### config.mk
export PLATFORM = asap7
export DESIGN_NAME = bus_demux_3ch_flat
export DESIGN_NICKNAME = d
export VERILOG_FILES = /design/src/rtl/bus_demux_3ch_if.sv /design/src/rtl/bus_demux_3ch.sv /design/src/flat_wrapper.sv
export SDC_FILE = /design/constraint.sdc
export NUM_CORES = 1
export LEC_CHECK = 0
export BUFFER_PORTS_ARGS = -buffer_cell BUFx2_ASAP7_75t_R
export CAP_MARGIN = 20
export CELL_PAD_IN_SITES_DETAIL_PLACEMENT = 0
export CELL_PAD_IN_SITES_GLOBAL_PLACEMENT = 1
export CORE_ASPECT_RATIO = 0.8
export CORE_UTILIZATION = 44
export CORNER = TC
export DETAILED_ROUTE_END_ITERATION = 16
export GPL_ROUTABILITY_DRIVEN = 1
export HOLD_SLACK_MARGIN = 2.0
export PLACE_DENSITY_LB_ADDON = 0.1
export REMOVE_ABC_BUFFERS = 1
export SYNTH_ARGS = -nofsm -noshare
export SYNTH_HDL_FRONTEND = slang
export SYNTH_SLANG_ARGS = --single-unit
### constraint.sdc
# times in ps, capacitances in fF
create_clock -name clk -period 576 [get_ports clk]
set_input_delay 115.2 -clock clk [delete_from_list [all_inputs] [get_ports clk]]
set_output_delay 115.2 -clock clk [all_outputs]
set_load 0.5 [all_outputs]
### src/rtl/bus_demux_3ch_if.sv
// Bus bundle for the 3-channel demux: one source port, three sink slots and the select-error flag.
// sel_err_cnt exists only when BUS_DEMUX_ERRCNT_EN is defined.
interface bus_demux_3ch_if #(
    parameter int unsigned WORD_SIZE = 8
);
    logic [WORD_SIZE-1:0] in_data;
    logic [1:0]           in_sel;
    logic                 in_valid;
    logic                 in_ready;

    logic [WORD_SIZE-1:0] out_data_a;
    logic [WORD_SIZE-1:0] out_data_b;
    logic [WORD_SIZE-1:0] out_data_c;
    logic                 out_valid_a;
    logic                 out_valid_b;
    logic                 out_valid_c;
    logic                 out_ready_a;
    logic                 out_ready_b;
    logic                 out_ready_c;

    logic                 sel_err;
`ifdef BUS_DEMUX_ERRCNT_EN
    logic [7:0]           sel_err_cnt;
`endif

    // Producer and consumers side, driven by the environment.
    modport master (
        output in_data, in_sel, in_valid, out_ready_a, out_ready_b, out_ready_c,
        input  in_ready, out_data_a, out_data_b, out_data_c,
        input  out_valid_a, out_valid_b, out_valid_c, sel_err
`ifdef BUS_DEMUX_ERRCNT_EN
        , input sel_err_cnt
`endif
    );

    // Demux side.
    modport slave (
        input  in_data, in_sel, in_valid, out_ready_a, out_ready_b, out_ready_c,
        output in_ready, out_data_a, out_data_b, out_data_c,
        output out_valid_a, out_valid_b, out_valid_c, sel_err
`ifdef BUS_DEMUX_ERRCNT_EN
        , output sel_err_cnt
`endif
    );
endinterface

### src/rtl/bus_demux_3ch.sv
// One-to-three bus demux with a one-entry slot per channel; in_sel=11 words are dropped and
// flagged on sel_err. Define BUS_DEMUX_ERRCNT_EN to add the saturating sel_err_cnt output.
module bus_demux_3ch #(
    parameter int unsigned WORD_SIZE = 8
) (
    input  logic           clk,
    input  logic           rst,
    bus_demux_3ch_if.slave bus_io
);

    localparam int unsigned NumCh = 3;

    typedef enum logic {
        StEmpty,
        StFull
    } slot_state_e;

    slot_state_e          slot_q [NumCh];
    slot_state_e          slot_d [NumCh];
    logic [WORD_SIZE-1:0] data_q [NumCh];
    logic [WORD_SIZE-1:0] data_d [NumCh];

    logic [NumCh-1:0] out_ready;
    logic [NumCh-1:0] load;
    logic             in_ready;
    logic             accept;
    logic             sel_err_q;
    logic             sel_err_d;

    assign out_ready = {bus_io.out_ready_c, bus_io.out_ready_b, bus_io.out_ready_a};

    // A full slot still accepts when its consumer drains it in the same cycle.
    always_comb begin
        in_ready = 1'b1;
        unique case (bus_io.in_sel)
            2'b00:   in_ready = (slot_q[0] == StEmpty) || out_ready[0];
            2'b01:   in_ready = (slot_q[1] == StEmpty) || out_ready[1];
            2'b10:   in_ready = (slot_q[2] == StEmpty) || out_ready[2];
            default: in_ready = 1'b1;
        endcase
    end

    assign accept = bus_io.in_valid && in_ready;

    always_comb begin
        load      = '0;
        sel_err_d = 1'b0;
        unique case (bus_io.in_sel)
            2'b00:   load[0] = accept;
            2'b01:   load[1] = accept;
            2'b10:   load[2] = accept;
            default: sel_err_d = accept;
        endcase
    end

    always_comb begin
        for (int i = 0; i < NumCh; i++) begin
            slot_d[i] = slot_q[i];
            data_d[i] = data_q[i];
            unique case (slot_q[i])
                StEmpty: if (load[i]) slot_d[i] = StFull;
                StFull:  if (out_ready[i] && !load[i]) slot_d[i] = StEmpty;
            endcase
            if (load[i]) data_d[i] = bus_io.in_data;
        end
    end

    always_ff @(posedge clk or negedge rst) begin
        if (!rst) begin
            for (int i = 0; i < NumCh; i++) begin
                slot_q[i] <= StEmpty;
                data_q[i] <= '0;
            end
            sel_err_q <= 1'b0;
        end else begin
            for (int i = 0; i < NumCh; i++) begin
                slot_q[i] <= slot_d[i];
                data_q[i] <= data_d[i];
            end
            sel_err_q <= sel_err_d;
        end
    end

`ifdef BUS_DEMUX_ERRCNT_EN
    logic [7:0] err_cnt_q;
    logic [7:0] err_cnt_d;

    always_comb begin
        err_cnt_d = err_cnt_q;
        if (sel_err_d && (err_cnt_q != 8'hFF)) err_cnt_d = err_cnt_q + 8'd1;
    end

    always_ff @(posedge clk or negedge rst) begin
        if (!rst) begin
            err_cnt_q <= 8'h00;
        end else begin
            err_cnt_q <= err_cnt_d;
        end
    end

    assign bus_io.sel_err_cnt = err_cnt_q;
`endif

    assign bus_io.in_ready    = in_ready;
    assign bus_io.out_data_a  = data_q[0];
    assign bus_io.out_data_b  = data_q[1];
    assign bus_io.out_data_c  = data_q[2];
    assign bus_io.out_valid_a = (slot_q[0] == StFull);
    assign bus_io.out_valid_b = (slot_q[1] == StFull);
    assign bus_io.out_valid_c = (slot_q[2] == StFull);
    assign bus_io.sel_err     = sel_err_q;

endmodule

### src/flat_wrapper.sv
// flat-port wrapper written by rule: the top's interface ports become plain ports
module bus_demux_3ch_flat 
#(
    parameter int unsigned WORD_SIZE = 8
)
  (clk, rst, bus_io_in_data, bus_io_in_sel, bus_io_in_valid, bus_io_out_ready_a, bus_io_out_ready_b, bus_io_out_ready_c, bus_io_in_ready, bus_io_out_data_a, bus_io_out_data_b, bus_io_out_data_c, bus_io_out_valid_a, bus_io_out_valid_b, bus_io_out_valid_c, bus_io_sel_err);
  bus_demux_3ch_if #(.WORD_SIZE(WORD_SIZE)) bus_io_i ();
  input  logic clk;
  input  logic rst;
  input wire logic [$bits(bus_io_i.in_data)-1:0] bus_io_in_data;
  input wire logic [$bits(bus_io_i.in_sel)-1:0] bus_io_in_sel;
  input wire logic [$bits(bus_io_i.in_valid)-1:0] bus_io_in_valid;
  input wire logic [$bits(bus_io_i.out_ready_a)-1:0] bus_io_out_ready_a;
  input wire logic [$bits(bus_io_i.out_ready_b)-1:0] bus_io_out_ready_b;
  input wire logic [$bits(bus_io_i.out_ready_c)-1:0] bus_io_out_ready_c;
  output wire logic [$bits(bus_io_i.in_ready)-1:0] bus_io_in_ready;
  output wire logic [$bits(bus_io_i.out_data_a)-1:0] bus_io_out_data_a;
  output wire logic [$bits(bus_io_i.out_data_b)-1:0] bus_io_out_data_b;
  output wire logic [$bits(bus_io_i.out_data_c)-1:0] bus_io_out_data_c;
  output wire logic [$bits(bus_io_i.out_valid_a)-1:0] bus_io_out_valid_a;
  output wire logic [$bits(bus_io_i.out_valid_b)-1:0] bus_io_out_valid_b;
  output wire logic [$bits(bus_io_i.out_valid_c)-1:0] bus_io_out_valid_c;
  output wire logic [$bits(bus_io_i.sel_err)-1:0] bus_io_sel_err;
  assign bus_io_i.in_data = bus_io_in_data;
  assign bus_io_i.in_sel = bus_io_in_sel;
  assign bus_io_i.in_valid = bus_io_in_valid;
  assign bus_io_i.out_ready_a = bus_io_out_ready_a;
  assign bus_io_i.out_ready_b = bus_io_out_ready_b;
  assign bus_io_i.out_ready_c = bus_io_out_ready_c;
  assign bus_io_in_ready = bus_io_i.in_ready;
  assign bus_io_out_data_a = bus_io_i.out_data_a;
  assign bus_io_out_data_b = bus_io_i.out_data_b;
  assign bus_io_out_data_c = bus_io_i.out_data_c;
  assign bus_io_out_valid_a = bus_io_i.out_valid_a;
  assign bus_io_out_valid_b = bus_io_i.out_valid_b;
  assign bus_io_out_valid_c = bus_io_i.out_valid_c;
  assign bus_io_sel_err = bus_io_i.sel_err;
  bus_demux_3ch #(.WORD_SIZE(WORD_SIZE)) u_core (.clk(clk), .rst(rst), .bus_io(bus_io_i));
endmodule
# [Word level (Yosys, flattened, before mapping)]
# Index checks and enable logic that the tools add are counted.
# Widths: inputs -> output; s select.
[word_totals] reg_bits=28 input_bits=16 out_inout_bits=29 word_cells=38
[op_classes] eq_ne=2 mux=14 bitwise_logic=3 reduce_logical=12
[ops] op="$mux 1" count=10
[ops] op="$pmux 1 s2" count=3
[ops] op="$logic_and 1x1->1" count=4
[ops] op="$logic_not 1->1" count=3
[ops] op="$logic_or 1x1->1" count=3
[ops] op="$not 1->1" count=3
[ops] op="$pmux 1 s3" count=1
[ops] op="$reduce_or 3->1" count=1
[ops] op="$eq 2x1->1 const B" count=1
[ops] op="$eq 2x2->1 const B" count=1
[ops] op="$logic_not 2->1" count=1

# [Logic depth before layout (Yosys ltp)]
# Gate-level depths: netlist of the first run.
[logic_depth] word_depth=9 ltp_mapped=5 ltp_nobuf=3

# [Worst setup path before layout of the first run]
# Ideal clock, no wire load.
[synth_path] kind="input to output" start="in bus_io_out_ready_b" end="out bus_io_in_ready" arrival_time_ps=213.0 t_required_ps=460.8 setup_slack_ps=247.8 cell_stages=4 n_path_buf=1 cell_sequence="OR2x2 BUFx3 OA211x2 AO21x1"
[synth_between] elab_chain_cells=2
[synth_rtl] element="from (decl)" line_no="flat_wrapper.sv:14" text="input wire logic [$bits(bus_io_i.out_ready_b)-1:0] bus_io_out_ready_b;"
[synth_rtl] element="$logic_or 1x1->1" line_no="bus_demux_3ch.sv:37" text="2'b01: in_ready = (slot_q[1] == StEmpty) || out_ready[1];"
[synth_rtl] element="$pmux 1 s3" line_no="bus_demux_3ch.sv:35" text="unique case (bus_io.in_sel)"
[synth_rtl] element="to (decl)" line_no="flat_wrapper.sv:16" text="output wire logic [$bits(bus_io_i.in_ready)-1:0] bus_io_in_ready;"
# No other way between the ends.

# [Worst setup path in the final report of the first run]
[layout_path] start="in bus_io_in_sel[0]" end="out bus_io_in_ready"
[layout_between] elab_chain_cells=2
[layout_rtl] element="from (decl)" line_no="flat_wrapper.sv:11" text="input wire logic [$bits(bus_io_i.in_sel)-1:0] bus_io_in_sel;"
[layout_rtl] element="$eq 2x2->1 (tied with other cells)" line_no="bus_demux_3ch.sv:35"
[layout_rtl] element="$pmux 1 s3 *" line_no="bus_demux_3ch.sv:35"
# Every way passes the cells marked *; elsewhere a longest branch is shown, timed or not.

==> summary.md, run 1 <==
| Metric | Value |
|---|---|
| Antenna viol nets, final | `0` |
| Critical Path AT | `291 ps` |
| Power per cell area | `5100 nW/um^2` |
| Crit path max fanout | `13` |
| Slowest stage delay, CP | `56 ps` |
| Crit share post-route | `70.6%` |
| Hold-fix buffers at CTS | `0` |
| FF-to-FF Start | `u_core.bus_io.out_valid_b$_DFF_PN0_` |
| Syn avg cell area | `0.145 um^2` |
| Global-route wire length before repair | `644 um` |
| Synth unique cells | `20` |
| Pin count of the biggest net entering global routing | `29` |
| Commonest cells post-synth | `INVx1, DFFASRHQNx1, AO21x1` |
| Worst hold start | `u_core.bus_io.out_data_b[0]$_DFFE_PN0P_` |
| Overall power | `0.126 mW` |
| Port bufs | `44` |
| VDD IR max | `1.63 mV` |
| Slowest cell on crit path | `INVx1` |
| Most numerous cell in the Yosys netlist | `INVx1` |
| Yosys warns | `1` |
| WL final | `404 um` |
| Status | `finished clean` |
| Die area | `75.5 um^2` |
| Setup violations, final | `0` |
| CTS Buffer Depth | `2` |
| Cts repair resizes | `0` |
| DR vias/cell | `6.12` |
| Tmin final | `407 ps` |
| Post-synthesis sequential area ratio | `54.0%` |
| Top cell by count, worst path | `BUFx2` |
| Per-cell routed wire length | `1.66 um` |
| FFs w/ async S/R, synth | `100%` |
| DRC | `0` |
| Synth Register Bits | `28` |
| Post-synth top flop | `DFFASRHQNx1` |
| Placed Area | `24.3 um^2` |
| Share of the synthesized area in the top cell type | `54.0%` |
| Worst Skew | `4.36 ps` |
| Worst slew pin tran | `122 ps` |
| Router iterations before antenna repair | `4` |
| Fill cells | `248` |
| Top post-synthesis cells by area | `DFFASRHQNx1, AO21x1, INVx1` |
| Via count | `1493` |
| CP Capture Type | `primary output` |
| Final core occ | `58.7%` |
| Number of global-route vias before repair | `1426` |
| Ant diodes | `0` |
| Leak pwr | `14.4 nW` |
| Die H | `7.98 um` |
| Most area-hungry cell type in the Yosys netlist | `DFFASRHQNx1` |
| Unrepaired setup endpoints after global routing | `no` |
| Worst-Skew Late Latency | `52 ps` |
| Cell count after synthesis | `135` |
| Setup Crit Path Kind | `in -> out` |
| Startpoint Class | `input port` |
| Core Area | `41.9 um^2` |
| Crit-path cells | `BUFx2 -> INVx1 -> OA211x2 -> AO21x1 -> BUFx2` |
| CP top delay family | `buffers and inverters` |
| # rows | `21` |
| Cell area after layout | `24.6 um^2` |
| CP Buf/Inv Count | `3` |
| Headroom to the max-slew limit | `62.0%` |
| Fin. Hold Viols | `0` |
| TritonCTS clock tree | `done` |
| FMAX | `2460 MHz` |
| Max-slew violations | `0` |
| Num CTS Buffers | `3` |
| CTS sink cnt | `28` |
| Die Width | `9.47 um` |
| WL M2 | `148 um` |
| M3 wire len | `186 um` |
| Initial drt markers | `22` |
| Hold WC Path Type | `reg -> reg` |
| Share of cells above drive strength 1 | `27.2%` |
| Setup TNS | `0 ps` |
| Gr usage total | `6.79%` |
| Root Driver | `BUFx2` |
| Synthesized area | `19.6 um^2` |
| H-tree Lvls | `1` |
| Initial core utilization | `46.8%` |
| Grt ovf | `0` |
| Io pins | `45` |
| M4 routed WL | `43 um` |
| DP HPWL | `320 um` |
| Area growth syn-to-layout | `25.5%` |
| Placer congestion estimate | `0.493` |
| Max Cap Viol | `0` |
| Nets | `219` |
| Setup Fix Bufs, Post-CTS | `0` |
| Clock transition at path regs | `47 ps` |
| Req. time, crit path | `461 ps` |
| Worst Setup SP | `bus_io_in_sel[0]` |
==> area by class of cell <==
type	count	area [um^2]	share of cell area, %
Inverter	34	1.49	6.04
Tie cell	28	1.22	4.97
Tap cell	42	1.22	4.97
Multi-Input combinational cell	64	6.59	26.7
Sequential cell	28	10.6	43.1
Clock inverter	1	0.0729	0.296
Timing Repair Buffer	44	3.21	13.0
Clock buffer	3	0.219	0.888
==> metrics by stage <==
stage / hold slack (ps) / worst slack [ps] / std cells
after floorplan: 56.2 / 241 / 154
after detailed placement: 59.2 / 171 / 240
after global placement: 58.9 / 173 / 240
after global routing: 58.5 / 165 / 244
after CTS: 56.8 / 171 / 244
final: 56.9 / 169 / 244
==> registers in the layout (all words and copies together) (netlist names) <==
name,flops
u_core.bus_io.out_valid_c,1
u_core.bus_io.out_data_b,8
u_core.bus_io.out_valid_a,1
u_core.bus_io.out_valid_b,1
u_core.bus_io.out_data_a,8
u_core.bus_io.sel_err,1
u_core.bus_io.out_data_c,8
==> cell usage in the layout, fill, tap and decap left out, drive strengths merged <==
| cell | synthesis | layout |
|---|---|---|
| BUF | 8 | 47 |
| INV | 34 | 35 |
| DFFASRHQN | 28 | 28 |
| TIEHI | 1 | 28 |
| AO21 | 24 | 24 |
| AOI21 | 10 | 10 |
| AND5 | 8 | 8 |
| AND4 | 8 | 8 |
| OR3 | 2 | 2 |
| OR2 | 2 | 2 |
| OA211 | 2 | 2 |
| NOR2 | 2 | 2 |
| NAND2 | 2 | 2 |
| AND2 | 1 | 1 |
| OR4 | 1 | 1 |
| NAND3 | 1 | 1 |
| AND3 | 1 | 1 |
==> kinds of logic (layout without fill, tap and decap cells) <==
logic type             count (synthesis)  count (layout)  share of synthesized area, %
AOI/OAI and AO/OA                     36              36                          17.9
buffers and inverters                 42              82                          12.2
DFF                                   28              28                          54.0
other                                  1              28                         0.223
and+or+nand+nor                       28              28                          15.7
==> worst paths after layout <==
| kind | to | slack [ps] | cells after the start |
|---|---|---|---|
| setup / recovery | bus_io_in_ready | 169 | 5 |
| hold / removal | u_core.bus_io.out_data_b[0]$_DFFE_PN0P_ | 57 | 1 |
| setup reg to reg | u_core.bus_io.out_data_b[6]$_DFFE_PN0P_ | 379 | 3 |
| hold reg to reg | u_core.bus_io.out_data_b[0]$_DFFE_PN0P_ | 57 | 1 |
| max in group asynchronous | u_core.bus_io.out_data_c[7]$_DFFE_PN0P_ | 472 | 1 |
| min in group asynchronous | u_core.bus_io.out_data_b[4]$_DFFE_PN0P_ | 73 | 1 |
==> metal layers <==
metal	global-route usage [%]	part of all wire, %	vias to the layer above
M2	14.6	37	807
M6	0	0	0
M1	-	-	550
M5	2.23	5.9	0
M4	3.01	11	31
M3	13.6	46	105
M7	0	0	-
==> report_power, final <==
group	switching, mW	leakage [nW]	internal [mW]
Clock	0.0175	0.281	0.00620
Sequential	0.00527	4.73	0.0585
Combinational	0.0185	9.36	0.0196
==> worst register-to-register path: stages, from the launching register on <==
cell,delay (ps)
DFFASRHQNx1,75
NOR2x1,15
OR4x1,67
AOI21x1,21
Note: power is estimated with default switching activity, not from simulation.
==> run 2, diff against run 1 <==
--- a/config.mk
+++ b/config.mk
@@ -10,7 +10,7 @@
 export CELL_PAD_IN_SITES_DETAIL_PLACEMENT = 0
 export CELL_PAD_IN_SITES_GLOBAL_PLACEMENT = 1
 export CORE_ASPECT_RATIO = 0.8
-export CORE_UTILIZATION = 44
+export CORE_UTILIZATION = 41
 export CORNER = TC
 export DETAILED_ROUTE_END_ITERATION = 16
 export GPL_ROUTABILITY_DRIVEN = 1
==> constraint.sdc (replaced) <==
# times in ps, capacitances in fF
create_clock -name clk -period 390 [get_ports clk]
set_input_delay 78 -clock clk [delete_from_list [all_inputs] [get_ports clk]]
set_output_delay 78 -clock clk [all_outputs]
set_load 0.5 [all_outputs]
==> run 2 against run 1 <==
  * Critical path depth decreased by 1
  * Final area rose by 1.0%
  * Largest cell class unchanged
  * Sequential share of layout area fell by 0.43 points
  * Critical endpoint unchanged
  * Total power rose by 53%
==> summary.md, run 2 (synthesis gave the netlist of run 1 again) <==
| Metric | Value |
|---|---|
| Fill cells | `266 (+7.3%)` |
| Core Area | `45.5 um^2 (+8.6%)` |
| Cts repair resizes | `0 (unchanged)` |
| Initial drt markers | `59 (+170%)` |
| Commonest non-fill, non-tap cell in the layout | `BUFx2` |
| VDD IR max | `2.20 mV (+35%)` |
| Ant diodes | `0 (unchanged)` |
| Critical Path AT | `248 ps (-44 ps)` |
| Reg2reg setup slack | `194 ps (-186 ps)` |
| Cell area after layout | `24.9 um^2 (+1.0%)` |
| Status | `finished clean` |
| Setup violations, final | `0 (unchanged)` |
| DR vias/cell | `5.94 (-2.9%)` |
| Via count | `1467 (-1.7%)` |
| Req. time, crit path | `312 ps (-149 ps)` |
| Hold-fix buffers at CTS | `0 (unchanged)` |
| Die Width | `9.74 um (+2.8%)` |
| Placer congestion estimate | `0.515 (+4.4%)` |
| TritonCTS clock tree | `done` |
| Crit path max fanout | `10 (-3)` |
| CP top delay family | `flip-flops` |
| Worst Reg2Reg Path Length in Cells | `3 (unchanged)` |
| WHS | `36.0 ps (-20.9 ps)` |
| Slowest cell on crit path | `DFFASRHQNx1` |
| # rows | `22 (+4.8%)` |
| Nets | `220 (+0.46%)` |
| Area of the multi-input gates | `6.59 um^2 (unchanged)` |
| Crit-path cells | `OR2x2 -> OA211x2 -> AO21x1 -> BUFx2` |
| Final core occ | `54.6% (-4.1 points)` |
| DP HPWL | `326 um (+1.7%)` |
| Io pins | `45 (unchanged)` |
| Headroom to the max-slew limit | `62.1% (+0.11 points)` |
| Gr usage total | `6.61% (-0.18 points)` |
| Initial core utilization | `43.1% (-3.7 points)` |
| Worst slew pin tran | `121 ps (-0.360 ps)` |
| Antenna viol nets, final | `0 (unchanged)` |
| FF-to-FF Start | `u_core.bus_io.out_valid_a$_DFF_PN0_` |
| Port bufs | `44 (unchanged)` |
| Global-route wire length before repair | `670 um (+4.0%)` |
| Worst Skew | `3.78 ps (-0.575 ps)` |
| Pin count of the biggest net entering global routing | `29 (unchanged)` |
| Num CTS Buffers | `3 (unchanged)` |
| CP Buf/Inv Count | `1 (-2)` |
| Tmin final | `326 ps` |
| FMAX | `3070 MHz` |
| Setup TNS | `0 ps (unchanged)` |
| Die area | `79.7 um^2 (+5.6%)` |
| Final Worst Setup Slack | `64.4 ps (-105 ps)` |
| Setup Fix Bufs, Post-CTS | `0 (unchanged)` |
| Commonest non-fill, non-tap cells in the layout | `BUFx2, INVx1, DFFASRHQNx1, TIEHIx1, AO21x1` |
| Max Cap Viol | `0 (unchanged)` |
| Root Driver | `BUFx2` |
| FF+latch area | `10.6 um^2 (unchanged)` |
| Worst R2R End | `u_core.bus_io.out_data_a[1]$_DFFE_PN0P_` |
| Router iterations before antenna repair | `3 (-1)` |
| CTS sink cnt | `28 (unchanged)` |
| Leak pwr | `14.6 nW (+1.8%)` |
| Setup Crit Path Kind | `reg -> out` |
| Die H | `8.19 um (+2.7%)` |
| Placed Area | `24.5 um^2 (+0.60%)` |
| Slowest stage delay, CP | `76 ps (+20 ps)` |
| Clock transition at path regs | `46 ps (about the same)` |
| Max-slew violations | `0 (unchanged)` |
| Unrepaired setup endpoints after global routing | `no` |
| WL final | `412 um (+2.0%)` |
| CTS Buffer Depth | `2 (unchanged)` |
| Crit share post-route | `83.5%` |
| Setup WS pre-CTS | `95.6 ps (-75.4 ps)` |
| DRC | `0 (unchanged)` |
| H-tree Lvls | `1 (unchanged)` |
| Hold WC Path Type | `in -> async` |
| Grt ovf | `0 (unchanged)` |
| Worst-Skew Late Latency | `51 ps (about the same)` |
| Power per cell area | `7700 nW/um^2 (+51%)` |
| CP Capture Type | `primary output` |
| Share of cells above drive strength 1 | `27.6% (+0.36 points)` |
| Number of global-route vias before repair | `1370 (-3.9%)` |
| Fin. Hold Viols | `0 (unchanged)` |
| Startpoint Class | `flip-flop` |
| Area growth syn-to-layout | `26.7%` |
| Per-cell routed wire length | `1.67 um (+0.74%)` |
[run 2: how the worst max path moves through the flow]
stage | endpoint | start | depth (start not counted)
floorplan | bus_io_in_ready | bus_io_in_sel[0] | 3
CTS | bus_io_in_ready | u_core.bus_io.out_valid_b$_DFF_PN0_ | 4
global route | bus_io_in_ready | u_core.bus_io.out_valid_b$_DFF_PN0_ | 4
finish | bus_io_in_ready | u_core.bus_io.out_valid_b$_DFF_PN0_ | 4
detailed placement | bus_io_in_ready | bus_io_in_sel[1] | 5
global placement | bus_io_in_ready | bus_io_in_sel[0] | 5
[run 2: report_power, final]
group          internal, mW  switching (mW)  total, mW
logic                0.0292          0.0276     0.0568
clock network        0.0166          0.0243     0.0409
registers            0.0864         0.00756     0.0940
total                 0.132          0.0594      0.192
[run 2: per-stage QoR]
stage / total power [mW] / std cells
after global routing: 0.199 / 247
after global placement: 0.153 / 243
final: 0.192 / 247
after CTS: 0.194 / 247
after detailed placement: 0.154 / 243
after floorplan: 0.126 / 154
[run 2: routing by layer]
layer | vias to the layer above | track usage, % | wire length (um)
M3 | 97 | 11.9 | 183
M1 | 552 | - | -
M6 | 0 | 0 | 0
M2 | 789 | 15.6 | 157
M5 | 0 | 2.76 | 29
M4 | 29 | 2.49 | 41
M7 | - | 0 | 0
[run 2: final cells by class]
type | instances | share of cell area [%]
Sequential cell | 28 | 42.6
Multi-Input combinational cell | 64 | 26.5
Timing Repair Buffer | 45 | 13.2
Inverter | 34 | 5.98
Tap cell | 44 | 5.16
Tie cell | 28 | 4.92
Clock buffer | 4 | 1.58
==> run 3, diff against run 2 <==
--- a/config.mk
+++ b/config.mk
@@ -10,7 +10,7 @@
 export CELL_PAD_IN_SITES_DETAIL_PLACEMENT = 0
 export CELL_PAD_IN_SITES_GLOBAL_PLACEMENT = 1
 export CORE_ASPECT_RATIO = 0.8
-export CORE_UTILIZATION = 41
+export CORE_UTILIZATION = 37
 export CORNER = TC
 export DETAILED_ROUTE_END_ITERATION = 16
 export GPL_ROUTABILITY_DRIVEN = 1
==> constraint.sdc (replaced) <==
# times in ps, capacitances in fF
create_clock -name clk -period 285 [get_ports clk]
set_input_delay 57 -clock clk [delete_from_list [all_inputs] [get_ports clk]]
set_output_delay 57 -clock clk [all_outputs]
set_load 0.5 [all_outputs]
==> run 3 against run 2 <==
  * The run now ends with negative setup slack unresolved
  * Global-route usage down 0.084 points
  * Non-clock buffer count up 4
  * Register-to-register slack lost 120 ps
  * Via count grew 1.6%
  * Hold slack got worse by 20 ps
  * Cell count grew 2.0%
  * Die area up 8.3%
  * Critical path depth did not move
==> summary.md, run 3 (synthesis gave the netlist of run 1 again) <==
| Metric | Value |
|---|---|
| Status | `complete, but fails checks` |
| Failing checks | `negative setup slack` |
| DR vias/cell | `5.91 (-0.45%)` |
| FF-to-FF Start | `u_core.bus_io.out_valid_b$_DFF_PN0_` |
| Hold-fix buffers at CTS | `0 (unchanged)` |
| Io pins | `45 (unchanged)` |
| Headroom to the max-slew limit | `62.3% (+0.14 points)` |
| Worst Reg2Reg Path Length in Cells | `4 (+1)` |
| Max-slew violations | `0 (unchanged)` |
| Router iterations before antenna repair | `3 (unchanged)` |
| Area of the multi-input gates | `6.68 um^2 (+1.3%)` |
| Startpoint Class | `flip-flop` |
| Core Area | `50.3 um^2 (+10%)` |
| Initial drt markers | `54 (-8.5%)` |
| Ant diodes | `0 (unchanged)` |
| Die Width | `10.1 um (+4.2%)` |
| Placer congestion estimate | `0.500 (-2.9%)` |
| Setup violations, final | `1 (+1)` |
| Final core occ | `50.1% (-4.5 points)` |
| Worst Skew | `5.59 ps (+1.81 ps)` |
| Gr usage total | `6.53% (-0.084 points)` |
| Port bufs | `44 (unchanged)` |
| Worst slew pin tran | `121 ps (-0.435 ps)` |
| FF+latch area | `10.6 um^2 (unchanged)` |
| CTS sink cnt | `28 (unchanged)` |
| Setup Crit Path Kind | `reg -> out` |
| Max Cap Viol | `0 (unchanged)` |
| Die area | `86.4 um^2 (+8.3%)` |
| Worst-Skew Late Latency | `51 ps (about the same)` |
| Commonest non-fill, non-tap cell in the layout | `BUFx2` |
| Power per cell area | `9990 nW/um^2 (+30%)` |
| Number of global-route vias before repair | `1392 (+1.6%)` |
| Via count | `1490 (+1.6%)` |
| Fill cells | `306 (+15%)` |
| Crit path max fanout | `3 (-7)` |
| VDD IR max | `3.42 mV (+56%)` |
| Die H | `8.52 um (+4.0%)` |
| FMAX | `3450 MHz` |
| Final Worst Setup Slack | `-4.52 ps (-68.9 ps)` |
| Clock transition at path regs | `45 ps (about the same)` |
| Root Driver | `BUFx2` |
| Area growth syn-to-layout | `28.4%` |
| Unrepaired setup endpoints after global routing | `yes` |
| DRC | `0 (unchanged)` |
| CP Capture Type | `primary output` |
| Nets | `224 (+1.8%)` |
| Cell area after layout | `25.2 um^2 (+1.3%)` |
| Num CTS Buffers | `3 (unchanged)` |
| # rows | `23 (+4.5%)` |
| TritonCTS clock tree | `done` |
| Reg2reg setup slack | `74 ps (-120 ps)` |
| H-tree Lvls | `1 (unchanged)` |
| Hold WC Path Type | `in -> async` |
| Fin. Hold Viols | `0 (unchanged)` |
| WL final | `438 um (+6.3%)` |
| Tmin final | `290 ps` |
| Initial core utilization | `39.0% (-4.1 points)` |
| Leak pwr | `15.2 nW (+3.5%)` |
| Critical Path AT | `233 ps (-15 ps)` |
| Grt ovf | `0 (unchanged)` |
| Pin count of the biggest net entering global routing | `29 (unchanged)` |
| Placed Area | `24.7 um^2 (+0.95%)` |
| Worst R2R End | `u_core.bus_io.out_data_b[0]$_DFFE_PN0P_` |
| CTS Buffer Depth | `2 (unchanged)` |
| Share of cells above drive strength 1 | `28.6% (+1.1 points)` |
| Antenna viol nets, final | `0 (unchanged)` |
| Crit share post-route | `102%` |
| DP HPWL | `346 um (+6.3%)` |
| Overall power | `0.252 mW (+31%)` |
| Commonest non-fill, non-tap cells in the layout | `BUFx2, INVx1, DFFASRHQNx1, TIEHIx1, AO21x1` |
| Req. time, crit path | `228 ps (-84 ps)` |
| Global-route wire length before repair | `690 um (+3.0%)` |
| Per-cell routed wire length | `1.74 um (+4.2%)` |
[run 3: layout make-up]
class	count	area share [%]
multi-input cells	64	26.5
inverters	34	5.90
clock buffers	3	0.867
flip-flops and latches	28	42.1
well taps	46	5.32
repair buffers	49	14.5
tie cells	28	4.86
[run 3: per-layer routing]
metal	up-vias	wire, um	global-route usage [%]
M1	559	-	-
M2	826	167	14.2
M3	78	204	12.8
M4	27	39	2.94
M5	0	26	2.08
M6	0	0	0
M7	-	0	0
[run 3: how the worst max path moves through the flow]
stage,from,endpoint,slack [ps],cells past startpoint
after global placement,bus_io_in_sel[0],bus_io_in_ready,35,5
after floorplan,bus_io_in_sel[0],bus_io_in_ready,66,3
after CTS,u_core.bus_io.out_valid_a$_DFF_PN0_,bus_io_in_ready,-6,4
final,u_core.bus_io.out_valid_a$_DFF_PN0_,bus_io_in_ready,-5,4
after global routing,u_core.bus_io.out_valid_a$_DFF_PN0_,bus_io_in_ready,-13,4
after detailed placement,bus_io_in_sel[0],bus_io_in_ready,34,5
[run 3: where the power goes]
group	total, mW	leakage, nW	switching, mW	internal, mW
registers	0.129	4.73	0.0104	0.118
clock network	0.0431	0.205	0.0320	0.0111
logic	0.0802	10.2	0.0386	0.0416
[run 3: metrics by stage]
stage | hold slack [ps] | cells | TNS, ps | setup WS (ps)
3_3_place_gp | 59.2 | 247 | 0 | 35.2
5_1_grt | 16.1 | 252 | -13.0 | -13.0
3_5_place_dp | 59.6 | 247 | 0 | 34.1
4_1_cts | 17.8 | 252 | -5.85 | -5.85
6_report | 16.0 | 252 | -4.52 | -4.52
2_1_floorplan | 35.8 | 154 | 0 | 66.0
[run 3: repair_timing]
action | CTS | global route
gates cloned | 0 | 0
setup endpoints to repair | 1 | 1
setup buffers | 2 | 0
pin swaps | 1 | 0
resized for setup | 2 | 0
[run 3: critical path, cell delays in order (launching register included)]
cell         delay (ps)
DFFASRHQNx1          74
OR3x1                32
OA211x2              35
AO21x1               23
BUFx3                17
